$ cat config.mk
export PLATFORM = asap7
export DESIGN_NAME = clk_switch_sequencer
export DESIGN_NICKNAME = d
export VERILOG_FILES = /design/src/rtl/clk_switch_sequencer.sv
export SDC_FILE = /design/constraint.sdc
export NUM_CORES = 1
export LEC_CHECK = 0
export ABC_AREA = 1
export BUFFER_PORTS_ARGS = -buffer_cell BUFx4_ASAP7_75t_R
export CORE_MARGIN = 0.75
export CORE_UTILIZATION = 53
export CORNER = TC
export DETAILED_ROUTE_END_ITERATION = 6
export PLACE_DENSITY = 0.81
export RECOVER_POWER = 100
export SETUP_SLACK_MARGIN = 40.0
export SYNTH_ARGS = -nofsm -noshare
export SYNTH_HDL_FRONTEND = slang
export SYNTH_SLANG_ARGS = --single-unit
$ cat constraint.sdc
# times in ps, capacitances in fF
create_clock -name clk -period 500 [get_ports clk]
set_input_delay 100 -clock clk [delete_from_list [all_inputs] [get_ports clk]]
set_output_delay 100 -clock clk [all_outputs]
set_load 5 [all_outputs]
$ cat src/rtl/clk_switch_sequencer.sv
// Purpose: arbitrates clock-source switch requests and sequences the glitch-free mux select (break -> make).
// Latency: a switch runs OFF_CYCLES+SETTLE_CYCLES+MIN_DWELL+2 cycles; no-op and reject replies arrive 1 cycle after arbitration.
// Backpressure: requests are level-held; they are only sampled in IDLE and stay pending while busy.
//
// Ports:
//   clk, rst_n          always-on control clock, synchronous active-low reset
//   req / req_idx       per-requester level request and target source index
//   src_ok              per-source "running" flag, already synchronised to clk
//   gnt / rej           one-cycle completion / refusal pulses per requester
//   clk_select          registered one-hot (or all-zero during break) mux select
//   cur_idx             index currently selected; busy is high outside IDLE
module clk_switch_sequencer #(
    parameter int NUM_CLOCKS    = 4,
    parameter int NUM_REQ       = 3,
    parameter int IDX_W         = 2,
    parameter int OFF_CYCLES    = 8,
    parameter int SETTLE_CYCLES = 8,
    parameter int MIN_DWELL     = 16,
    parameter int RESET_SEL     = 0
) (
    input  logic                     clk,
    input  logic                     rst_n,
    input  logic [NUM_REQ-1:0]       req,
    input  logic [NUM_REQ*IDX_W-1:0] req_idx,
    input  logic [NUM_CLOCKS-1:0]    src_ok,
    output logic [NUM_REQ-1:0]       gnt,
    output logic [NUM_REQ-1:0]       rej,
    output logic [NUM_CLOCKS-1:0]    clk_select,
    output logic [IDX_W-1:0]         cur_idx,
    output logic                     busy
);

    localparam int MAX_OS = (OFF_CYCLES > SETTLE_CYCLES) ? OFF_CYCLES : SETTLE_CYCLES;
    localparam int MAX_C  = (MAX_OS > MIN_DWELL) ? MAX_OS : MIN_DWELL;
    localparam int CNT_W  = $clog2(MAX_C + 1);
    localparam int PTR_W  = (NUM_REQ > 1) ? $clog2(NUM_REQ) : 1;
    localparam int NPAD   = 1 << IDX_W;

    localparam logic [CNT_W-1:0]      OFF_LOAD    = CNT_W'(OFF_CYCLES - 1);
    localparam logic [CNT_W-1:0]      SETTLE_LOAD = CNT_W'(SETTLE_CYCLES - 1);
    localparam logic [CNT_W-1:0]      DWELL_LOAD  = CNT_W'((MIN_DWELL > 0) ? MIN_DWELL - 1 : 0);
    localparam logic [NUM_CLOCKS-1:0] ONE_HOT0    = NUM_CLOCKS'(1);
    localparam logic [NUM_CLOCKS-1:0] RESET_VEC   = ONE_HOT0 << RESET_SEL;

    typedef enum logic [2:0] {
        S_IDLE,
        S_BREAK,
        S_MAKE,
        S_DONE,
        S_DWELL
    } state_t;

    state_t           state;
    logic [CNT_W-1:0] cnt;
    logic [PTR_W-1:0] rr_ptr;
    logic [PTR_W-1:0] tgt_w;
    logic [IDX_W-1:0] tgt_idx;

    logic             win_vld;
    logic [PTR_W-1:0] win;
    logic [IDX_W-1:0] win_idx;
    logic             win_ok;
    logic [PTR_W-1:0] ptr_nxt;
    logic [NPAD-1:0]  src_ok_pad;

    // Indices beyond NUM_CLOCKS map onto zero-padded flags, so one lookup
    // covers both the range check and the source-running check.
    generate
        if (NPAD > NUM_CLOCKS) begin : g_pad
            assign src_ok_pad = {{(NPAD - NUM_CLOCKS){1'b0}}, src_ok};
        end else begin : g_nopad
            assign src_ok_pad = src_ok;
        end
    endgenerate

    // Round-robin search: first requester at or after rr_ptr.
    always_comb begin
        int r;
        win_vld = 1'b0;
        win     = '0;
        r       = 0;
        for (int k = 0; k < NUM_REQ; k++) begin
            r = (int'(rr_ptr) + k) % NUM_REQ;
            if (!win_vld && req[r]) begin
                win_vld = 1'b1;
                win     = PTR_W'(r);
            end
        end
    end

    assign win_idx = req_idx[int'(win)*IDX_W +: IDX_W];
    assign win_ok  = src_ok_pad[win_idx];
    assign ptr_nxt = (int'(win) == NUM_REQ - 1) ? '0 : win + 1'b1;

    always_ff @(posedge clk) begin
        if (!rst_n) begin
            state      <= S_IDLE;
            cnt        <= '0;
            rr_ptr     <= '0;
            tgt_w      <= '0;
            tgt_idx    <= '0;
            gnt        <= '0;
            rej        <= '0;
            busy       <= 1'b0;
            clk_select <= RESET_VEC;
            cur_idx    <= IDX_W'(RESET_SEL);
        end else begin
            gnt <= '0;
            rej <= '0;
            case (state)
                S_IDLE: begin
                    if (win_vld) begin
                        rr_ptr <= ptr_nxt;
                        if (!win_ok) begin
                            rej[win] <= 1'b1;
                        end else if (win_idx == cur_idx) begin
                            // Already on that source: acknowledge without a break.
                            gnt[win] <= 1'b1;
                        end else begin
                            tgt_w      <= win;
                            tgt_idx    <= win_idx;
                            clk_select <= '0;
                            cnt        <= OFF_LOAD;
                            busy       <= 1'b1;
                            state      <= S_BREAK;
                        end
                    end
                end
                S_BREAK: begin
                    if (cnt == '0) begin
                        clk_select <= ONE_HOT0 << tgt_idx;
                        cur_idx    <= tgt_idx;
                        cnt        <= SETTLE_LOAD;
                        state      <= S_MAKE;
                    end else begin
                        cnt <= cnt - 1'b1;
                    end
                end
                S_MAKE: begin
                    if (cnt == '0) begin
                        state <= S_DONE;
                    end else begin
                        cnt <= cnt - 1'b1;
                    end
                end
                S_DONE: begin
                    gnt[tgt_w] <= 1'b1;
                    if (MIN_DWELL == 0) begin
                        busy  <= 1'b0;
                        state <= S_IDLE;
                    end else begin
                        cnt   <= DWELL_LOAD;
                        state <= S_DWELL;
                    end
                end
                S_DWELL: begin
                    if (cnt == '0) begin
                        busy  <= 1'b0;
                        state <= S_IDLE;
                    end else begin
                        cnt <= cnt - 1'b1;
                    end
                end
                default: begin
                    busy  <= 1'b0;
                    state <= S_IDLE;
                end
            endcase
        end
    end

endmodule

$ cat asap7_excerpts/config.mk
# From asap7/config.mk (excerpt)
# The design's config.mk overrides what is set with ?=.
export DONT_USE_CELLS          = *x1p*_ASAP7* *xp*_ASAP7*
export DONT_USE_CELLS          += SDF* ICG*
export IO_PLACER_H             ?= M4
export IO_PLACER_V             ?= M5
export PLACE_DENSITY ?= 0.60
export MIN_ROUTING_LAYER       ?= M2
export MIN_CLK_ROUTING_LAYER   ?= M4
export MAX_ROUTING_LAYER       ?= M7
$ cat asap7_excerpts/tech.lef
# From asap7/lef/asap7_tech_1x_201209.lef (excerpt)
LAYER M2
  TYPE ROUTING ;
  DIRECTION HORIZONTAL ;
  WIDTH 0.018 ;
  PITCH 0.045 0.036 ;
END M2
LAYER M3
  TYPE ROUTING ;
  DIRECTION VERTICAL ;
  PITCH 0.036 ;
  WIDTH 0.018 ;
END M3
LAYER M4
  TYPE ROUTING ;
  DIRECTION HORIZONTAL ;
  PITCH 0.048 ;
  WIDTH 0.024 ;
END M4
LAYER M5
  TYPE ROUTING ;
  DIRECTION VERTICAL ;
  PITCH 0.048 ;
  WIDTH 0.024 ;
END M5
LAYER M6
  TYPE ROUTING ;
  DIRECTION HORIZONTAL ;
  PITCH 0.064 ;
  WIDTH 0.032 ;
END M6
LAYER M7
  TYPE ROUTING ;
  DIRECTION VERTICAL ;
  PITCH 0.064 ;
  WIDTH 0.032 ;
  TYPE ROUTING ;
  DIRECTION VERTICAL ;
END M7
# From asap7/lef/asap7sc7p5t_28_R_1x_220121a.lef (excerpt)
SITE asap7sc7p5t
  CLASS CORE ;
  SIZE 0.054 BY 0.270 ;
END asap7sc7p5t
$ cat asap7_excerpts/setRC.tcl
# From asap7/setRC.tcl (excerpt)
# kohm/um and fF/um, for estimates until the routed wires are extracted.
set_layer_rc -layer M2 -resistance 4.62311E-02 -capacitance 1.84542E-01
set_layer_rc -layer M3 -resistance 3.63251E-02 -capacitance 1.53955E-01
set_layer_rc -layer M4 -resistance 2.03083E-02 -capacitance 1.89434E-01
set_layer_rc -layer M5 -resistance 1.93005E-02 -capacitance 1.71593E-01
set_layer_rc -layer M6 -resistance 1.18619E-02 -capacitance 1.76146E-01
set_layer_rc -layer M7 -resistance 1.25311E-02 -capacitance 1.47030E-01
set_wire_rc -signal -resistance 3.23151E-02 -capacitance 1.73323E-01
set_wire_rc -clock -resistance 5.13971E-02 -capacitance 1.44549E-01
$ cat asap7_excerpts/cells.lib
/* An excerpt, not the whole library; the values are those that the flow read. Cells: for some kinds
   of gate, the type with the most total area after synthesis of the first run. It also covers part
   of the worst setup path after layout of the first run. Delay tables are given for some arcs of
   that path. Where several tables fit an arc's edges, the slowest sets its delay; tables that set
   no delay on this path are left out. The other tables are samples, cut to their first index
   points. All files have the units and conditions of the first. Everything else is left out. */
/* asap7/lib/NLDM/asap7sc7p5t_AO_RVT_TT_nldm_211120.lib.gz */
library (asap7sc7p5t_AO_RVT_TT_nldm_211120) {
  delay_model : table_lookup;
  capacitive_load_unit (1,ff);
  leakage_power_unit : "1pW";
  time_unit : "1ps";
  voltage_unit : "1V";
  nom_temperature : 25;
  nom_voltage : 0.7;
  operating_conditions (PVT_0P7V_25C) {
    process : 1;
    temperature : 25;
    voltage : 0.7;
  }
  lu_table_template (delay_template_7x7_x1) {
    variable_1 : input_net_transition;
    variable_2 : total_output_net_capacitance;
  }
  power_lut_template (power_template_7x7_x1) {
    variable_1 : input_transition_time;
    variable_2 : total_output_net_capacitance;
  }
  cell (AOI21x1_ASAP7_75t_R) {
    area : 0.11664;
    leakage_power () {
      value : 126.959;
    }
    pin (Y) {
      direction : output;
      function : "(!A1 * !B) + (!A2 * !B)";
      max_capacitance : 23.04;
      timing () {
        related_pin : "B";
        timing_sense : negative_unate;
        timing_type : combinational;
        when : "(A1 * !A2)";
        cell_fall (delay_template_7x7_x1) {
          index_1 ("5, 10, 20, 40, 80, 160, 320");
          index_2 ("0.36, 0.72, 1.44, 2.88, 5.76, 11.52, 23.04");
          values ( \
            "5.66255, 6.61559, 8.50153, 12.1318, 19.261, 33.4237, 61.4772", \
            "7.20458, 8.33107, 10.2108, 13.9394, 21.1245, 35.29, 63.1798", \
            "9.29622, 10.8268, 13.32, 17.3159, 24.5138, 38.6495, 66.651", \
            "12.1319, 14.1958, 17.6991, 23.159, 31.7754, 45.9512, 73.7929", \
            "15.9794, 18.7919, 23.5678, 31.1132, 42.687, 60.04, 88.3349", \
            "21.3126, 25.0905, 31.4873, 41.7535, 57.5629, 81.4215, 116.768", \
            "28.3117, 33.3363, 41.7719, 55.6859, 77.2908, 110.072, 158.361" \
          );
        }
      }
      internal_power () {
        related_pin : "B";
        when : "(!A1 * !A2)";
        rise_power (power_template_7x7_x1) {
          index_1 ("5, 10, 20");
          index_2 ("0.36, 0.72");
          values ( \
            "0.253657, 0.257604", \
            "0.247912, 0.252821", \
            "0.24765, 0.247589" \
          );
        }
      }
    }
    pin (A1) {
      direction : input;
      capacitance : 1.11252;
    }
    pin (A2) {
      direction : input;
      capacitance : 0.963289;
    }
    pin (B) {
      direction : input;
      capacitance : 1.13437;
    }
  }
}
/* asap7/lib/NLDM/asap7sc7p5t_INVBUF_RVT_TT_nldm_220122.lib.gz */
library (asap7sc7p5t_INVBUF_RVT_TT_nldm_211120) {
  cell (INVx1_ASAP7_75t_R) {
    area : 0.04374;
    leakage_power () {
      value : 51.1588;
    }
    pin (Y) {
      direction : output;
      function : "!A";
      max_capacitance : 46.08;
    }
    pin (A) {
      direction : input;
      capacitance : 0.619928;
    }
  }
}
/* asap7/lib/NLDM/asap7sc7p5t_SEQ_RVT_TT_nldm_220123.lib */
library (asap7sc7p5t_SEQ_RVT_TT_nldm_220123) {
  power_lut_template (passive_power_template_7x1) {
    variable_1 : input_transition_time;
  }
  cell (DFFHQNx1_ASAP7_75t_R) {
    area : 0.2916;
    leakage_power () {
      value : 229.737;
    }
    pin (QN) {
      direction : output;
      function : "IQN";
      max_capacitance : 46.08;
    }
    pin (CLK) {
      direction : input;
      capacitance : 0.474736;
      internal_power () {
        when : "(!D * !QN)";
        fall_power (passive_power_template_7x1) {
          index_1 ("5, 10");
          values ( \
            "0.573837, 0.570405" \
          );
        }
      }
    }
    pin (D) {
      direction : input;
      capacitance : 0.558822;
    }
    ff (IQN,IQNN) {
      clocked_on : "CLK";
      next_state : "!D";
    }
  }
}
/* asap7/lib/NLDM/asap7sc7p5t_SIMPLE_RVT_TT_nldm_211120.lib.gz */
library (asap7sc7p5t_SIMPLE_RVT_TT_nldm_211120) {
  lu_table_template (delay_template_7x7_x1) {
    variable_1 : input_net_transition;
    variable_2 : total_output_net_capacitance;
  }
  cell (NOR3x1_ASAP7_75t_R) {
    area : 0.16038;
    pin (Y) {
      direction : output;
      function : "(!A * !B * !C)";
      max_capacitance : 46.08;
      timing () {
        related_pin : "C";
        timing_sense : negative_unate;
        timing_type : combinational;
        cell_fall (delay_template_7x7_x1) {
          index_1 ("5, 10, 20, 40, 80, 160, 320");
          index_2 ("0.72, 1.44, 2.88, 5.76, 11.52, 23.04, 46.08");
          values ( \
            "11.7411, 14.3339, 19.2922, 28.8843, 47.8116, 85.3838, 160.303", \
            "13.4164, 16.0082, 21.0258, 30.6595, 49.614, 87.1854, 162.123", \
            "16.862, 19.4781, 24.4035, 34.028, 52.8064, 90.4229, 165.378", \
            "22.7289, 25.9402, 31.5475, 41.219, 59.9413, 97.4665, 172.352", \
            "30.9844, 35.3639, 42.6859, 54.9793, 74.7082, 112.016, 186.539", \
            "42.6988, 48.478, 58.1734, 74.6701, 100.455, 141.363, 215.753", \
            "59.802, 67.2251, 80.3702, 102.63, 137.595, 191.352, 274.536" \
          );
        }
      }
    }
    pin (A) {
      direction : input;
      capacitance : 1.31584;
    }
    pin (B) {
      direction : input;
      capacitance : 1.27821;
    }
    pin (C) {
      direction : input;
      capacitance : 1.2352;
    }
  }
}
# == Word-level counts from Yosys, hierarchy flattened ==
# Index checks and enable logic that the tools add are counted.
# totals
ram_bits,0
out_inout_bits,13
latch_bits,0
romBits,0
inputBits,15
wordCells,114
n_memories,0
register_bits,27
# op_classes
n_eq_ne,13
muxes,49
n_reduce_logical,20
n_addsub,4
mul,0
bitwise_logic,5
n_div,3
n_lt_le_gt_ge,8
n_shift,2
# ops
cell,n
$lt 32x4->1 const B,3
$mod 32x3->32 const B,2
$mod 3x3->32 const B,1
$mux 3,9
$mux 5,5
$pmux 5 s4,1
$mux 1,16
$mux 4,4
$pmux 3 s5,1
$reduce_and 5->1,3
$ne 2x2->1 const B,7
$lt 2x3->1 const B,3
$bmux 1 s2,4
$mux 2,4
$pmux 4 s2,1
$eq 3x2->1 const B,2
$pmux 3 s2,1
$reduce_and 6->1,1
$shiftx 6x4->2,1
$logic_not 5->1,1
$not 1->1,5
$sub 5x1->5 const B,1
$demux 1 s2,2
$ge 2x1->1 const B,2
19 further kinds,24

# == Logic depth before layout (Yosys ltp) ==
# Gate-level depths: netlist of the first run.
# logic_depth
depth_word,19
mapped_depth,18
ltp_nobuf,16

# == Least setup slack after synthesis of the first run ==
# Ideal clock, no wire load.
# synth_path
kind,input -> register
from,input port req[2]
to,register cnt[3]
t_required_ps,479.7
path_buffers,1
stages,16
arrival_ps,418.3
slack_ps,61.3
setup_time_ps,20.3
path_cell_list,INVx1 -> NOR3x1 -> NOR2x1 -> NAND2x2 -> OAI21x1 -> AOI21x1 -> AOI21x1 -> AOI21x1 -> XOR2x2 -> INVx1 -> NAND2x2 -> AO21x1 -> BUFx6f -> NAND2x2 -> AND2x4 -> NOR2x2
# synth_between
elab_chain_len,15
word_cells_on_any_way,27
cone_classes,eq/ne: 4; shift: 1; mux: 17; reduce/logical: 5
# synth_lines
element,line_no,text
from (decl),23,"input logic [NUM_REQ-1:0] req,"
$bmux 1 s2,84,if (!win_vld && req[r]) begin
$mux 1 (implied by the code) (2 in series),84,
$mux 1,84,
$logic_not 1->1,84,
$logic_and 1x1->1,84,
$mux 1,84,
$logic_not 1->1,84,
$logic_and 1x1->1,84,
$mux 2,84,
$shiftx 6x4->2,91,assign win_idx = req_idx[int'(win)*IDX_W +: IDX_W];
$bmux 1 s2,92,assign win_ok = src_ok_pad[win_idx];
$mux 1 (implied by the code),92,
$ne 2x2->1 (no line),--,
$reduce_and 5->1 (no line) (*),--,
to (signal assigned),136,cnt <= cnt - 1'b1;
to (signal assigned),143,cnt <= cnt - 1'b1;
to (signal assigned),161,cnt <= cnt - 1'b1;
to (decl),54,logic [CNT_W-1:0] cnt;
# Every way passes the cells marked *; elsewhere a longest branch is shown, timed or not. The select of a mux whose other input is x is not followed.
# A chain may end at the register's enable or synchronous reset.

# == Final worst setup path of the first run ==
# layout_path
from,register rr_ptr[1]
to,register state[1]
# layout_between
elab_chain_len,16
word_cells_on_any_way,32
cone_classes,add/sub: 2; div: 3; eq/ne: 4; shift: 1; mux: 17; reduce/logical: 5
# layout_lines
element,line_no,text
from (decl),55,logic [PTR_W-1:0] rr_ptr;
from (signal assigned),113,rr_ptr <= ptr_nxt;
"parallel branches: the longest is 15 deep, another holds $mod 32x3->32",--,
$reduce_and 6->1 (no line) (*),--,
to (signal assigned),97,state <= S_IDLE;
to (signal assigned),125,state <= S_BREAK;
to (signal assigned),134,state <= S_MAKE;
to (decl),53,state_t state;
# Every way passes the cells marked *. The select of a mux whose other input is x is not followed.

# == The excerpt's cells in the synthesized netlist of the first run ==
# synth_cell_usage
cell,n,total_area_um2
DFFHQNx1,27,7.873
AOI21x1,30,3.499
INVx1,45,1.968
NOR3x1,3,0.481
types not in the excerpt (28),143,15.426
total,248,29.247

# == Worst setup path after layout of the first run, arc by arc ==
# Loads are pin plus wire capacitance. Wire resistance can move a delay away from a plain table lookup.
# layout_launch
kind,register -> register
launch_clock_arrival_ps,51.6
# layout_arcs
cell,arc,edge_in_out,wire_delay_in_ps,input_slew_ps,load_cap_fF,arc_delay_ps
DFFHQNx1,CLK -> QN,rise -> rise,0.0,46.0,1.21,61.7
BUFx6f,A -> Y,rise -> rise,0.0,22.4,15.00,28.3
INVx11,A -> Y,rise -> fall,2.8,29.4,10.83,12.7
NAND2x1,B -> Y,fall -> rise,0.5,16.0,3.29,22.7
AOI21x1,A2 -> Y,rise -> fall,0.2,36.4,2.31,19.1
NOR2x1,A -> Y,fall -> rise,0.1,23.4,2.66,22.2
NOR3x1,C -> Y,rise -> fall,0.4,29.1,1.21,21.5
OAI21x1,A1 -> Y,fall -> rise,0.1,21.7,4.12,28.9
NAND2x1,B -> Y,rise -> fall,0.4,44.3,1.32,16.6
AOI21x1,A2 -> Y,fall -> rise,0.2,19.5,4.84,30.1
AOI21x1,B -> Y,rise -> fall,0.3,49.9,2.11,21.8
NAND2x2,B -> Y,fall -> rise,0.2,24.8,2.23,16.6
NAND2x1,A -> Y,rise -> fall,0.1,18.8,5.53,24.6
AO21x2,A1 -> Y,fall -> fall,0.5,40.9,4.29,41.5
BUFx3,A -> Y,fall -> fall,0.3,22.0,4.95,27.2
AO21x1,A1 -> Y,fall -> fall,0.8,17.0,1.13,25.1
AOI21x1,A2 -> Y,fall -> rise,0.1,13.9,0.60,12.1
# layout_path_end
arrival_ps,491.3
t_required_ps,535.3
slack_ps,44.0

==> results of run 1 <==
cell families (layout without fill, tap and decap cells):
family                 Yosys count  count (layout)  share of synthesized area
AND/OR/NAND/NOR                 97              97                     0.3539
XOR/XNOR                         3               3                    0.01695
buffers and inverters           56              89                     0.1167
AO/OA/AOI/OAI                   65              65                     0.2433
flip-flops                      27              27                     0.2692
worst max-delay path: stages (launching register included):
cell and delay [ps]:
DFFHQNx1 62, BUFx6f 28, INVx11 13, NAND2x1 23, AOI21x1 19, NOR2x1 22, NOR3x1 21, OAI21x1 29
NAND2x1 17, AOI21x1 30, AOI21x1 22, NAND2x2 17, NAND2x1 25, AO21x2 42, BUFx3 27, AO21x1 25
AOI21x1 12
registers in the layout, indices dropped and copies added, names as in the netlist:
signal and count:
state 3, tgt_idx 2, busy 1, cnt 5, cur_idx 2, clk_select 4
tgt_w 2, rr_ptr 2, rej 3, gnt 3
layer usage:
| layer | routed length (um) | share of wire | global-route usage |
|---|---|---|---|
| M5 | 11 | 0.024 | 0.01322 |
| M7 | 0 | 0 | 0 |
| M3 | 236 | 0.51 | 0.1606 |
| M6 | 0 | 0 | 0 |
| M2 | 183 | 0.40 | 0.1620 |
| M4 | 30 | 0.065 | 0.01997 |
final timing paths:
kind,slack [ps],cells after the start,to,startpoint
worst min-delay path,63,3,clk_select[3]$_SDFFE_PN0P_,clk_select[3]$_SDFFE_PN0P_
worst max-delay path,44,16,state[1]$_SDFFE_PN0P_,rr_ptr[1]$_SDFFE_PN0P_
worst min register to register,63,3,clk_select[3]$_SDFFE_PN0P_,clk_select[3]$_SDFFE_PN0P_
worst max register to register,44,16,state[1]$_SDFFE_PN0P_,rr_ptr[1]$_SDFFE_PN0P_
through the flow:
stage	area, sq um	setup WS [ps]	std cells	power (mW)
3_3_place_gp	33.11	24.17	328	0.4478
6_report	33.68	44.02	335	0.4792
3_5_place_dp	33.11	21.07	328	0.4504
5_1_grt	33.68	23.32	335	0.4976
4_1_cts	33.53	45.52	332	0.4819
2_1_floorplan	29.25	61.32	248	0.4204
final cells by class:
class                   instances  share of cell area
repair buffers                 34              0.1048
clock buffers                   4             0.01255
multi-input cells             165              0.5251
well taps                      54             0.04675
inverters                      51             0.07706
flip-flops and latches         27              0.2338
cell usage after synthesis, types with 8 or more instances:
cell | n | share of area
INVx1 | 45 | 0.067
AOI21x1 | 30 | 0.12
DFFHQNx1 | 27 | 0.27
NAND2x1 | 18 | 0.054
NOR2x1 | 18 | 0.054
AO21x1 | 14 | 0.042
AND3x1 | 13 | 0.039
NAND2x2 | 11 | 0.055
OAI21x1 | 10 | 0.040
NAND3x1 | 9 | 0.049
AND2x2 | 8 | 0.024
OA21x2 | 8 | 0.028
timing repair:
item,CTS,global route
resized for setup,0,7
endpoints found under the setup margin,0,7
hold buffers,0,0
setup buffers,0,3
report_power, final:
group	switching (mW)	internal (mW)	total [mW]
Combinational	0.207	0.128	0.335
Clock	0.0189	0.0146	0.0336
Sequential	0.0140	0.0966	0.111
==> impl.org, run 1 <==
** Clock tree
- Clock network latency to the later pin of the worst-skew pair :: 52 ps
- Clock sinks :: 27
- CTS Buf Count :: 3
- TritonCTS built the clock tree.
- Root buffer selected by CTS :: BUFx2
- Buffers from clock root to sink, at most :: 2
- After clock tree synthesis, the clock-pin slew on the worst setup and hold paths is 46 ps.
- In this run the number of H-tree levels came out at 1.

** Global route
- The via count of the first global-routing pass was 1,887.
- The first global-routing pass estimated 772 um of wire.
- Total congestion overflow :: 0
- Entering global routing, the biggest net connects 16 pins.
- For this run, the total global-route usage over all layers was measured as 0.07401.

** Detailed routing
- After detailed routing, the total wire length is 462 um.
- Initial DRC count :: 41
- Post-detailed-route via-to-cell ratio :: 6.000
- Once detail routing completed, the nets flagged for antenna violations numbered 0.
- For this run, the detailed router's first-pass iteration total came to 3.
- Count of vias placed by the detailed router :: 2,010
- DR DRC count :: 0
- Wire length per cell after detailed routing :: 1.379 um

** Power
- Dividing total power by cell area gives a power density of 14,230 nW/um^2.
- Reported leakage power :: 29.08 nW
- Max IR drop VDD :: 2.939 mV

** Die
- In this run the core area contains 27 standard-cell rows.
- After floorplanning, the core was sized to cover 53.93 sq um.
- Die Width :: 8.928 um
- Initial core utilization :: 0.5423
- Io pins :: 28
- The floorplan step set the die height to 8.928 um.
- Area of the die :: 79.71 sq um

** Timing
- Period utilisation layout :: 0.9120
- For the final routed database, the setup TNS stands at 0 ps.
- Relative slew slack :: 0.5570
- Setup repair after global routing left no endpoint under its margin.
- Shortest clock period the worst path allows after layout :: 456.0 ps
- Timing would allow up to 2.193 GHz.
- On the final layout, the worst hold slack is 62.74 ps.
- Final Max Slew Viols :: 0
- Final Hold Fails :: 0
- Setup violations remaining at the end of the flow were counted as 0.
- At the pin with the least slew margin, the transition time is 141.8 ps.
- Between clock sinks in the finished design, the worst skew comes to 5.289 ps.

** Finish
- Fill cells in the final layout number 302.
- Of the cells placed in the final design, the portion with a size suffix greater than 1 is 0.2811.
- Commonest non-fill, non-tap cells in the layout :: INVx1, AOI21x1, DFFHQNx1, BUFx4, NAND2x1
- Most frequent standard cell in the layout excluding fill and tap cells :: INVx1
- Register Area :: 7.873 sq um
- NumNets Final :: 297
- At the end of the flow the core is filled with cells to 0.6245.
- In the final layout, the multi-input gates occupy 17.69 sq um.
- From synthesis to final layout, the design area changed by 15.16%.
- The number of antenna diodes in the final layout is 0.

** Run
- Reported max-cap violation count :: 0

** Synth
- After technology mapping, the gate count stands at 248.
- A synthesized cell averages 0.1179 sq um.
- Summing every instance area after synthesis gives 29.25 sq um.
- In this run, synthesis produced a sequential element count of 27.
- Main synth FF type :: DFFHQNx1
- For this run, the number of Yosys warnings is 1.
- Async set-reset flop share out of synthesis :: 0
- Share of synthesized area occupied by flip-flops and latches :: 0.2692
- In this run, distinct cell masters in the synthesized netlist total 32.
- Counting every net in the synthesized netlist gives 263.

** Placement
- Half-perimeter wire length of the detailed placement result :: 380.4 um
- Number of input and output port buffers inserted :: 27
- Routability-driven placement finished with a final weighted congestion of 0.5689.

** Worst setup path
- Of all nets on the critical path, the largest fanout is 9.
- Data on the critical path is required at its endpoint by 535 ps.
- The worst setup path is captured at a flip-flop.
- Worst setup SP type :: flip-flop
- Worst setup path category :: reg2reg
- Arrival @ worst endpoint :: 491 ps

** Status
- Result of the run :: finished, final reports clean

** Min path
- The worst hold path belongs to the class reg2reg.
No activity file was read; power rests on OpenSTA's default activity.
==> run 2: changes to the inputs <==
Settings changed: ABC_AREA 1 to not set, CORE_UTILIZATION 53 to 50, PLACE_DENSITY 0.81 to 0.78.
==> run 2 against run 1 <==
  * Sequential share of layout area increased by 3.1 points
  * Sequential power about the same
  * Synthesized cell count decreased by 13%
  * Sequential cell count is the same
  * Wire length shrank 5.4%
  * Count of clock-buffer cells in the layout unchanged
  * Largest cell class unchanged
  * Highest routed layer unchanged
==> impl.org, run 2 <==
** Status
- Result of the run :: finished, final reports clean (unchanged)

** Finish
- Largest registers :: cnt x5, clk_select x4 (unchanged)
- The count of antenna diodes in the layout is 0 (unchanged).
- The layout net count was 253 (was 297).
- Commonest non-fill, non-tap cells in the layout :: INVx1, DFFHQNx1, BUFx4 (was INVx1, AOI21x1, DFFHQNx1, BUFx4, NAND2x1)
- Most frequent standard cell in the layout excluding fill and tap cells :: INVx1 (unchanged)
- Area growth from synthesis to layout :: 14.61% (was 15.16%)
- Core utilization of the finished layout :: 0.5896 (was 0.6245)
- Number of fill cells in the layout :: 271 (was 302)
- Max FFs per register :: 5 (unchanged)
- Ratio of cells with drive above 1 in the final layout :: 0.3924 (was 0.2811)
- The register with the highest flop count is cnt (unchanged).
- Final cell count without fillers :: 289 (was 335)
- The area of all placed cells without fillers is 29.73 sq um (was 33.68 sq um).

** Detailed routing
- The count of unresolved DRC violations after routing came to 0 (unchanged).
- Initial DRC count :: 67 (was 41)
- Routed WL :: 437 um (was 462 um)
- Post-detailed-route count of antenna-violating nets :: 0 (unchanged)
- The via count was 1,850 (was 2,010).
- The via density per instance was 6.401 (was 6.000).
- Detailed-routing iteration count for the pre-antenna-repair pass :: 3 (unchanged)
- The average routed wire per standard cell was 1.512 um (was 1.379 um).

** Timing
- Maximum clock frequency :: 2.511 GHz (was 2.193 GHz)
- The final-report hold violation count came to 0 (unchanged).
- Shortest clock period the worst path allows after layout :: 398.2 ps (was 456.0 ps)
- Clk_skew :: 6.551 ps (was 5.289 ps)
- The post-route worst hold slack came to 65.51 ps (was 62.74 ps).
- The max-slew violation total from the final report is 0 (unchanged).
- The final critical-path setup slack was 101.8 ps (was 44.02 ps).
- The transition time of the tightest slew-check pin came to 98.71 ps (was 141.8 ps).
- Setup repair after global routing missed its margin :: no (unchanged)
- Count of final setup violators :: 0 (unchanged)
- The setup TNS after final layout came to 0 ps (unchanged).
- Relative slew slack :: 0.6915 (was 0.5570)
- The final clock period utilization by the worst path is 0.7964 (was 0.9120).

** Synth
- Async set-reset flop share out of synthesis :: 0 (unchanged)
- Fraction of synthesized cell area taken by the top area cell type :: 0.3035 (was 0.2692)
- Ys Warns :: 1 (unchanged)
- The mapped cell area came to 25.94 sq um (was 29.25 sq um).
- Most frequent cell after synthesis :: INVx1 (unchanged)
- The mean instance size in the synthesized netlist was 0.1201 sq um (was 0.1179 sq um).
- Synthesized netlist net count :: 231 (was 263)
- Cell type with the largest total area after synthesis :: DFFHQNx1 (unchanged)
- The sequential fraction of the synthesis area is 0.3035 (was 0.2692).
- The flip-flop and latch count after synthesis was 27 (unchanged).
- The post-synthesis instance total came to 216 (was 248).
- The number of distinct library cell variants in the gate-level netlist after synthesis came to 33 (was 32).
- Main area contributors after synthesis :: DFFHQNx1, AND3x1, OA21x2, AO21x1, INVx1 (was DFFHQNx1, AOI21x1, INVx1, NAND2x2, NAND2x1)
- Most frequent cells after synthesis :: INVx1, DFFHQNx1, AND3x1 (was INVx1, AOI21x1, DFFHQNx1)
- The flip-flop cell with the highest count after synthesis is DFFHQNx1 (unchanged).

** Worst setup path
- Most numerous cell on the critical path :: OA21x2 (was AOI21x1)
- Worst endpoint required time :: 541 ps (was 535 ps)
- The number of cells on the worst reg-to-reg path came to 8 (was 16).
- Highest-delay cell along the critical path :: DFFHQNx1 (unchanged)
- Crit-path max cell delay :: 87 ps (was 62 ps)
- The critical path endpoint category was a flip-flop (unchanged).
- The critical path's top delay family is compound AO/OA/AOI/OAI gates (unchanged).
- The arrival time at the worst endpoint came to 440 ps (was 491 ps).
- Worst setup SP type :: flip-flop (unchanged)
- The type of the worst setup path is reg2reg (unchanged).
- Worst path depth :: 8 (was 16)
- Crit Path Max Fanout :: 14 (was 9)
- Cells traversed along the worst timing path :: INVx1, OA22x2, AOI21x1, OA31x2, OA21x2, AO22x1, OA21x2, OA211x2 (was BUFx6f, INVx11, NAND2x1, AOI21x1, NOR2x1, NOR3x1, OAI21x1, NAND2x1, AOI21x1, AOI21x1, NAND2x2, NAND2x1, AO21x2, BUFx3, AO21x1, AOI21x1)
- Number of buffer and inverter stages on the critical path :: 1 (was 3)

** Placement
- The total of buffers placed on input and output ports is 27 (unchanged).
- The placed instance area is 29.32 sq um (was 33.11 sq um).
- Place WS :: 93.16 ps (was 21.07 ps)
- Cell total after placement :: 285 (was 328)
- Half-perimeter wire length of the detailed placement result :: 336.9 um (was 380.4 um)
- Final weighted congestion of routability-driven global placement :: 0.5126 (was 0.5689)

** Clock tree
- The CTS tree was done (unchanged).
- The depth of the CTS H-tree came to 1 (unchanged).
- The buffers inserted during post-CTS setup optimization came to 0 (unchanged).
- Clock network latency to the later pin of the worst-skew pair :: 53 ps (was 52 ps)
- The clock sink total was 27 (unchanged).
- The maximum buffer depth of the clock tree came to 2 (unchanged).
- The clock root buffer master is BUFx2 (unchanged).
- The number of buffers created by CTS is 3 (unchanged).
- # hold bufs at CTS :: 0 (unchanged)
- Post_cts resized :: 0 (unchanged)
- The clock-pin slew reported for the worst setup and hold paths after clock tree synthesis is 47 ps (was 46 ps).

** Global route
- The first-pass GRT wire length is 759 um (was 772 um).
- Total congestion overflow :: 0 (unchanged)
- GRT Total Usage :: 0.07507 (was 0.07401)
- Number of global-route vias before repair :: 1,723 (was 1,887)
- Largest net degree at the start of global routing :: 29 (was 16)

** Die
- Die Width :: 8.702 um (was 8.928 um)
- The I/O pin count was 28 (unchanged).
- Area of the die :: 75.72 sq um (was 79.71 sq um)
- Die height :: 8.702 um (was 8.928 um)
- Initial core utilization :: 0.5145 (was 0.5423)
- Std cell rows :: 26 (was 27)
- The core box area came to 50.42 sq um (was 53.93 sq um).

** Power
- Reported leakage power :: 26.45 nW (was 29.08 nW)
- Total power divided by cell area :: 11,290 nW/um^2 (was 14,230 nW/um^2)
- The total power draw was 0.3357 mW (was 0.4792 mW).
- The worst vdd rail ir drop came to 2.471 mV (was 2.939 mV).

** Min path
- Worst min-delay path class :: reg2reg (unchanged)
- The number of cells traversed by the worst hold path came to 2 (was 3).

** Run
- The count of maximum capacitance violations is 0 (unchanged).
-- run 2: routing by layer --
layer  wire length [um]  up-vias  GRT usage
M5                   11        0    0.02386
M2                  188      970     0.1780
M3                  211       68     0.1435
M4                   26       14    0.01893
M1                    -      798          -
M7                    0        -          0
M6                    0        0          0
-- run 2: path summary, 6_finish.rpt --
check | startpoint | end | slack (ps)
worst min-delay path | busy$_SDFFE_PN0P_ | busy$_SDFFE_PN0P_ | 66
worst max-delay path | rr_ptr[0]$_SDFFE_PN0P_ | cnt[4]$_SDFFE_PN0P_ | 102
worst max register to register | rr_ptr[0]$_SDFFE_PN0P_ | cnt[4]$_SDFFE_PN0P_ | 102
worst min register to register | busy$_SDFFE_PN0P_ | busy$_SDFFE_PN0P_ | 66
-- run 2: area by class of cell --
cell class / count / area (sq um) / area share
sequential: 27 / 7.873 / 0.2648
clock buffer: 4 / 0.4228 / 0.01422
tap: 52 / 1.516 / 0.05101
multi-input combinational: 146 / 15.72 / 0.5287
timing repair buffer: 27 / 2.756 / 0.09269
inverter: 33 / 1.443 / 0.04855
-- run 2: logic make-up (layout without fill, tap and decap cells) --
| kind of cell | count (synthesis) | in the layout | share of synthesized area |
|---|---|---|---|
| buffers and inverters | 43 | 64 | 0.08994 |
| XOR/XNOR | 3 | 3 | 0.01855 |
| AND/OR/NAND/NOR | 68 | 68 | 0.2361 |
| AO/OA/AOI/OAI | 75 | 75 | 0.3519 |
| flip-flops | 27 | 27 | 0.3035 |
-- run 2: worst reg2reg max path, stage delays in order, from the launching register on --
cell and delay (ps):
DFFHQNx1 87, INVx1 22, OA22x2 37, AOI21x1 34, OA31x2 46, OA21x2 26
AO22x1 62, OA21x2 46, OA211x2 28
-- run 2: power by group --
group	leakage [nW]	internal (mW)	switching [mW]
Combinational	19.9	0.0892	0.105
Clock	0.512	0.0146	0.0193
Sequential	6.00	0.0910	0.0168
==> run 3: changes to the inputs <==
Clock period 500 ps to 390 ps, I/O delays scaled along.
==> run 3 against run 2 <==
  * Sequential cell count stayed put
  * Combinational power grew 35%
  * First-iteration DRC count shrank 24%
  * Hold slack worse by 2.2 ps
  * Sequential share of layout area shrank 0.32 points
  * Wire length is 4.8% higher
  * Core utilization is 0.72 points higher
  * Global-route usage rose by 0.30 points
  * Register-to-register slack got worse by 67 ps
  * Cell area up 1.2%
  * Die area unchanged
  * Count of clock-buffer cells in the layout is the same
  * Critical endpoint is now tgt_w[1]$_SDFFE_PN0P_
==> impl.org, run 3 (synthesis gave the netlist of run 2 again) <==
** Die
- Io pins :: 28 (unchanged)
- The total number of placement rows was 26 (unchanged).
- The horizontal extent of the die is 8.702 um (unchanged).
- The core box area was 50.42 sq um (unchanged).
- The height of the die was 8.702 um (unchanged).
- The initial cell density of the core is 0.5145 (unchanged).
- Area of the die :: 75.72 sq um (unchanged)

** Detailed routing
- Sum of M4 wire segment lengths after detailed routing :: 25 um (was 26 um)
- The average routed wire per standard cell is 1.563 um (was 1.512 um).
- The detailed router's first-iteration violation count is 51 (was 67).
- The count of unresolved DRC violations after routing is 0 (unchanged).
- Routed WL :: 458 um (was 437 um)
- The via count is 1,918 (was 1,850).
- The via density per instance is 6.546 (was 6.401).
- The detailed-router iteration count before antenna repair came to 2 (was 3).
- The number of routed nets with antenna violations was 0 (unchanged).
- The routed wire length on M3 is 222 um (was 211 um).
- WL M2 :: 198 um (was 188 um)

** Placement
- The setup slack at placement was 9.535 ps (was 93.16 ps).
- Post-Place Cell Area :: 29.58 sq um (was 29.32 sq um)
- Cell total after placement :: 288 (was 285)
- Final weighted congestion of routability-driven global placement :: 0.5137 (was 0.5126)
- The half-perimeter wire length after detailed placement came to 351.8 um (was 336.9 um).
- The total of buffers placed on input and output ports was 27 (unchanged).

** Worst setup path
- The maximum net fanout on the critical path came to 9 (was 14).
- The slack of the worst reg-to-reg path was 35 ps (was 102 ps).
- Most numerous cell on the critical path :: OA21x2 (unchanged)
- The cell with the largest stage delay on the worst path is DFFHQNx1 (unchanged).
- The type of the worst setup path is reg2reg (unchanged).
- The data required time of the critical path came to 434 ps (was 541 ps).
- The startpoint of the most critical register-to-register path was rr_ptr[1]$_SDFFE_PN0P_ (was rr_ptr[0]$_SDFFE_PN0P_).
- Endpoint of the lowest-slack register-to-register path :: tgt_w[1]$_SDFFE_PN0P_ (was cnt[4]$_SDFFE_PN0P_)
- Crit-path max cell delay :: 63 ps (was 87 ps)
- The critical path endpoint category is a flip-flop (unchanged).
- The critical path's top delay family was compound AO/OA/AOI/OAI gates (unchanged).
- The startpoint kind of the worst setup timing path is a flip-flop (unchanged).
- Number of cells on the worst reg-to-reg path :: 9 (was 8)
- Cells traversed along the worst timing path :: INVx1, OR3x1, AOI21x1, OA31x2, OA21x2, AO22x2, BUFx2, OA21x2, OA21x2 (was INVx1, OA22x2, AOI21x1, OA31x2, OA21x2, AO22x1, OA21x2, OA211x2)
- The arrival time at the worst endpoint was 399 ps (was 440 ps).
- Number of buffer and inverter stages on the critical path :: 2 (was 1)

** Power
- The reported leakage power came to 26.97 nW (was 26.45 nW).
- The total power draw was 0.4391 mW (was 0.3357 mW).
- Part of the power in the clock network :: 0.100 (was 0.101)
- The switching power came to 0.1837 mW (was 0.1409 mW).
- Net switching fraction of the power :: 0.4185 (was 0.4197)
- Share of power burned in registers :: 0.305 (was 0.321)
- Combinational power share :: 0.595 (was 0.578)
- The internal power summed over all cells was 0.2553 mW (was 0.1948 mW).
- The power density relative to cell area came to 14,590 nW/um^2 (was 11,290 nW/um^2).
- The worst vdd rail ir drop is 3.109 mV (was 2.471 mV).

** Min path
- The number of cells traversed by the worst hold path is 2 (unchanged).
- Terminating pin of the worst hold path :: state[0]$_SDFFE_PN0P_ (was busy$_SDFFE_PN0P_)
- The start point of the worst hold path is rst_n (was busy$_SDFFE_PN0P_).
- Worst min-delay path class :: in2reg (was reg2reg)

** Clock tree
- The clock-pin slew reported for the worst setup and hold paths after clock tree synthesis is 49 ps (was 47 ps).
- The hold buffer count at cts is 0 (unchanged).
- Root buffer selected by CTS :: BUFx2 (unchanged)
- Clock sinks :: 27 (unchanged)
- Clock tree from TritonCTS :: done (unchanged)
- Clock network latency to the later pin of the worst-skew pair :: 53 ps (about the same)
- Count of H-tree levels built during CTS :: 1 (unchanged)
- The number of buffers created by CTS was 3 (unchanged).
- The maximum buffer depth of the clock tree is 2 (unchanged).

** Global route
- Total congestion overflow :: 0 (unchanged)
- The pin count of the biggest net entering global routing is 29 (unchanged).
- The global routing usage summed across all routing layers was 0.07810 (was 0.07507).
- Number of global-route vias before repair :: 1,817 (was 1,723)
- Wire length of the first global-routing pass :: 788 um (was 759 um)

** Timing
- Clk_skew :: 7.136 ps (was 6.551 ps)
- Period utilisation layout :: 0.9104 (was 0.7964)
- Final Hold Fails :: 0 (unchanged)
- Worst Slack Setup Final :: 34.95 ps (was 101.8 ps)
- The worst slew slack as a fraction of its limit was 0.7465 (was 0.6915).
- Shortest clock period the worst path allows after layout :: 355.0 ps (was 398.2 ps)
- The max-slew violation total from the final report came to 0 (unchanged).
- The setup-violating endpoint count in the final report is 0 (unchanged).
- Transition time at the pin with the least slew margin :: 81.13 ps (was 98.71 ps)
- The post-route worst hold slack came to 63.35 ps (was 65.51 ps).
- The setup TNS after final layout came to 0 ps (unchanged).
- The fmax is 2.817 GHz (was 2.511 GHz).
- Setup repair after global routing missed its margin :: yes (was no)

** Status
- Result of the run :: finished, final reports clean (unchanged)

** Finish
- The number of standard cells in the final layout excluding fillers was 293 (was 289).
- The area of all placed cells without fillers is 30.09 sq um (was 29.73 sq um).
- The flip-flop count of the largest register, all copies and words added is 5 (unchanged).
- The layout cell share with drive strength beyond 1 came to 0.4108 (was 0.3924).
- Largest registers: cnt x5, clk_select x4 (unchanged).
- The most common library cell in the layout ignoring fill and taps was INVx1 (unchanged).
- Area of the multi-input gates :: 15.75 sq um (was 15.72 sq um)
- Ant diodes :: 0 (unchanged)
- Commonest non-fill, non-tap cells in the layout: INVx1, DFFHQNx1, BUFx4 (unchanged).
- Number of fill cells in the layout :: 275 (was 271)
- The layout net count was 257 (was 253).
- The area growth from synthesis to final layout is 16.02% (was 14.61%).
- The final core utilization was 0.5969 (was 0.5896).
- Largest Register :: cnt (unchanged)
- Register Area :: 7.873 sq um (unchanged)

** Run
- The count of maximum capacitance violations was 0 (unchanged).
run 3: cell count changes in the layout (fill, tap and decap cells not counted):
cell    delta
AO22x1     -1
OR3x2      -1
BUFx3      +3
AO21x1     -2
AO21x2     +2
AO22x2     +1
OR3x1      +1
BUFx2      +1
run 3: worst max path at each step:
stage | endpoint | cells past startpoint | start | slack [ps]
after floorplan | clk_select[0]$_SDFFE_PN1P_ | 8 | req[1] | 52
after detailed placement | cnt[4]$_SDFFE_PN0P_ | 9 | req[1] | 10
final | tgt_w[1]$_SDFFE_PN0P_ | 9 | rr_ptr[1]$_SDFFE_PN0P_ | 35
after global routing | tgt_w[1]$_SDFFE_PN0P_ | 9 | rr_ptr[1]$_SDFFE_PN0P_ | 23
after global placement | cnt[4]$_SDFFE_PN0P_ | 9 | req[1] | 16
after CTS | cnt[4]$_SDFFE_PN0P_ | 8 | rr_ptr[1]$_SDFFE_PN0P_ | 42
run 3: timing repair:
action,in CTS,in global routing
hold endpoints to repair,0,0
endpoints found under the setup margin,4,3
setup buffers,0,1
pin swaps,1,1
gates resized for setup,1,1
run 3: area by class of cell:
class,instances,share of cell area
Tap cell,52,0.05039
Multi-Input combinational cell,146,0.5233
Sequential cell,27,0.2616
Inverter,33,0.04797
Timing Repair Buffer,31,0.1027
Clock buffer,4,0.01405
run 3: worst reg2reg max path, stage by stage (launching register included):
cell and delay (ps):
DFFHQNx1 63, INVx1 20, OR3x1 48, AOI21x1 32, OA31x2 44, OA21x2 26, AO22x2 35, BUFx2 33
OA21x2 26, OA21x2 20
run 3: power groups by stage:
| stage | clock, mW | sequential [mW] | combinational, mW |
|---|---|---|---|
| CTS | 0.0444 | 0.134 | 0.259 |
| detailed placement | 0 | 0.138 | 0.258 |
| global placement | 0 | 0.138 | 0.255 |
| floorplan | 0 | 0.135 | 0.231 |
| finish | 0.0439 | 0.134 | 0.261 |
| global route | 0.0465 | 0.136 | 0.275 |
run 3: layer usage:
| metal | up-vias | share of wire | GRT usage |
|---|---|---|---|
| M4 | 14 | 0.055 | 0.01622 |
| M3 | 76 | 0.48 | 0.1531 |
| M5 | 0 | 0.024 | 0.02557 |
| M6 | 0 | 0 | 0 |
| M7 | - | 0 | 0 |
| M2 | 1022 | 0.43 | 0.1831 |
| M1 | 806 | - | - |
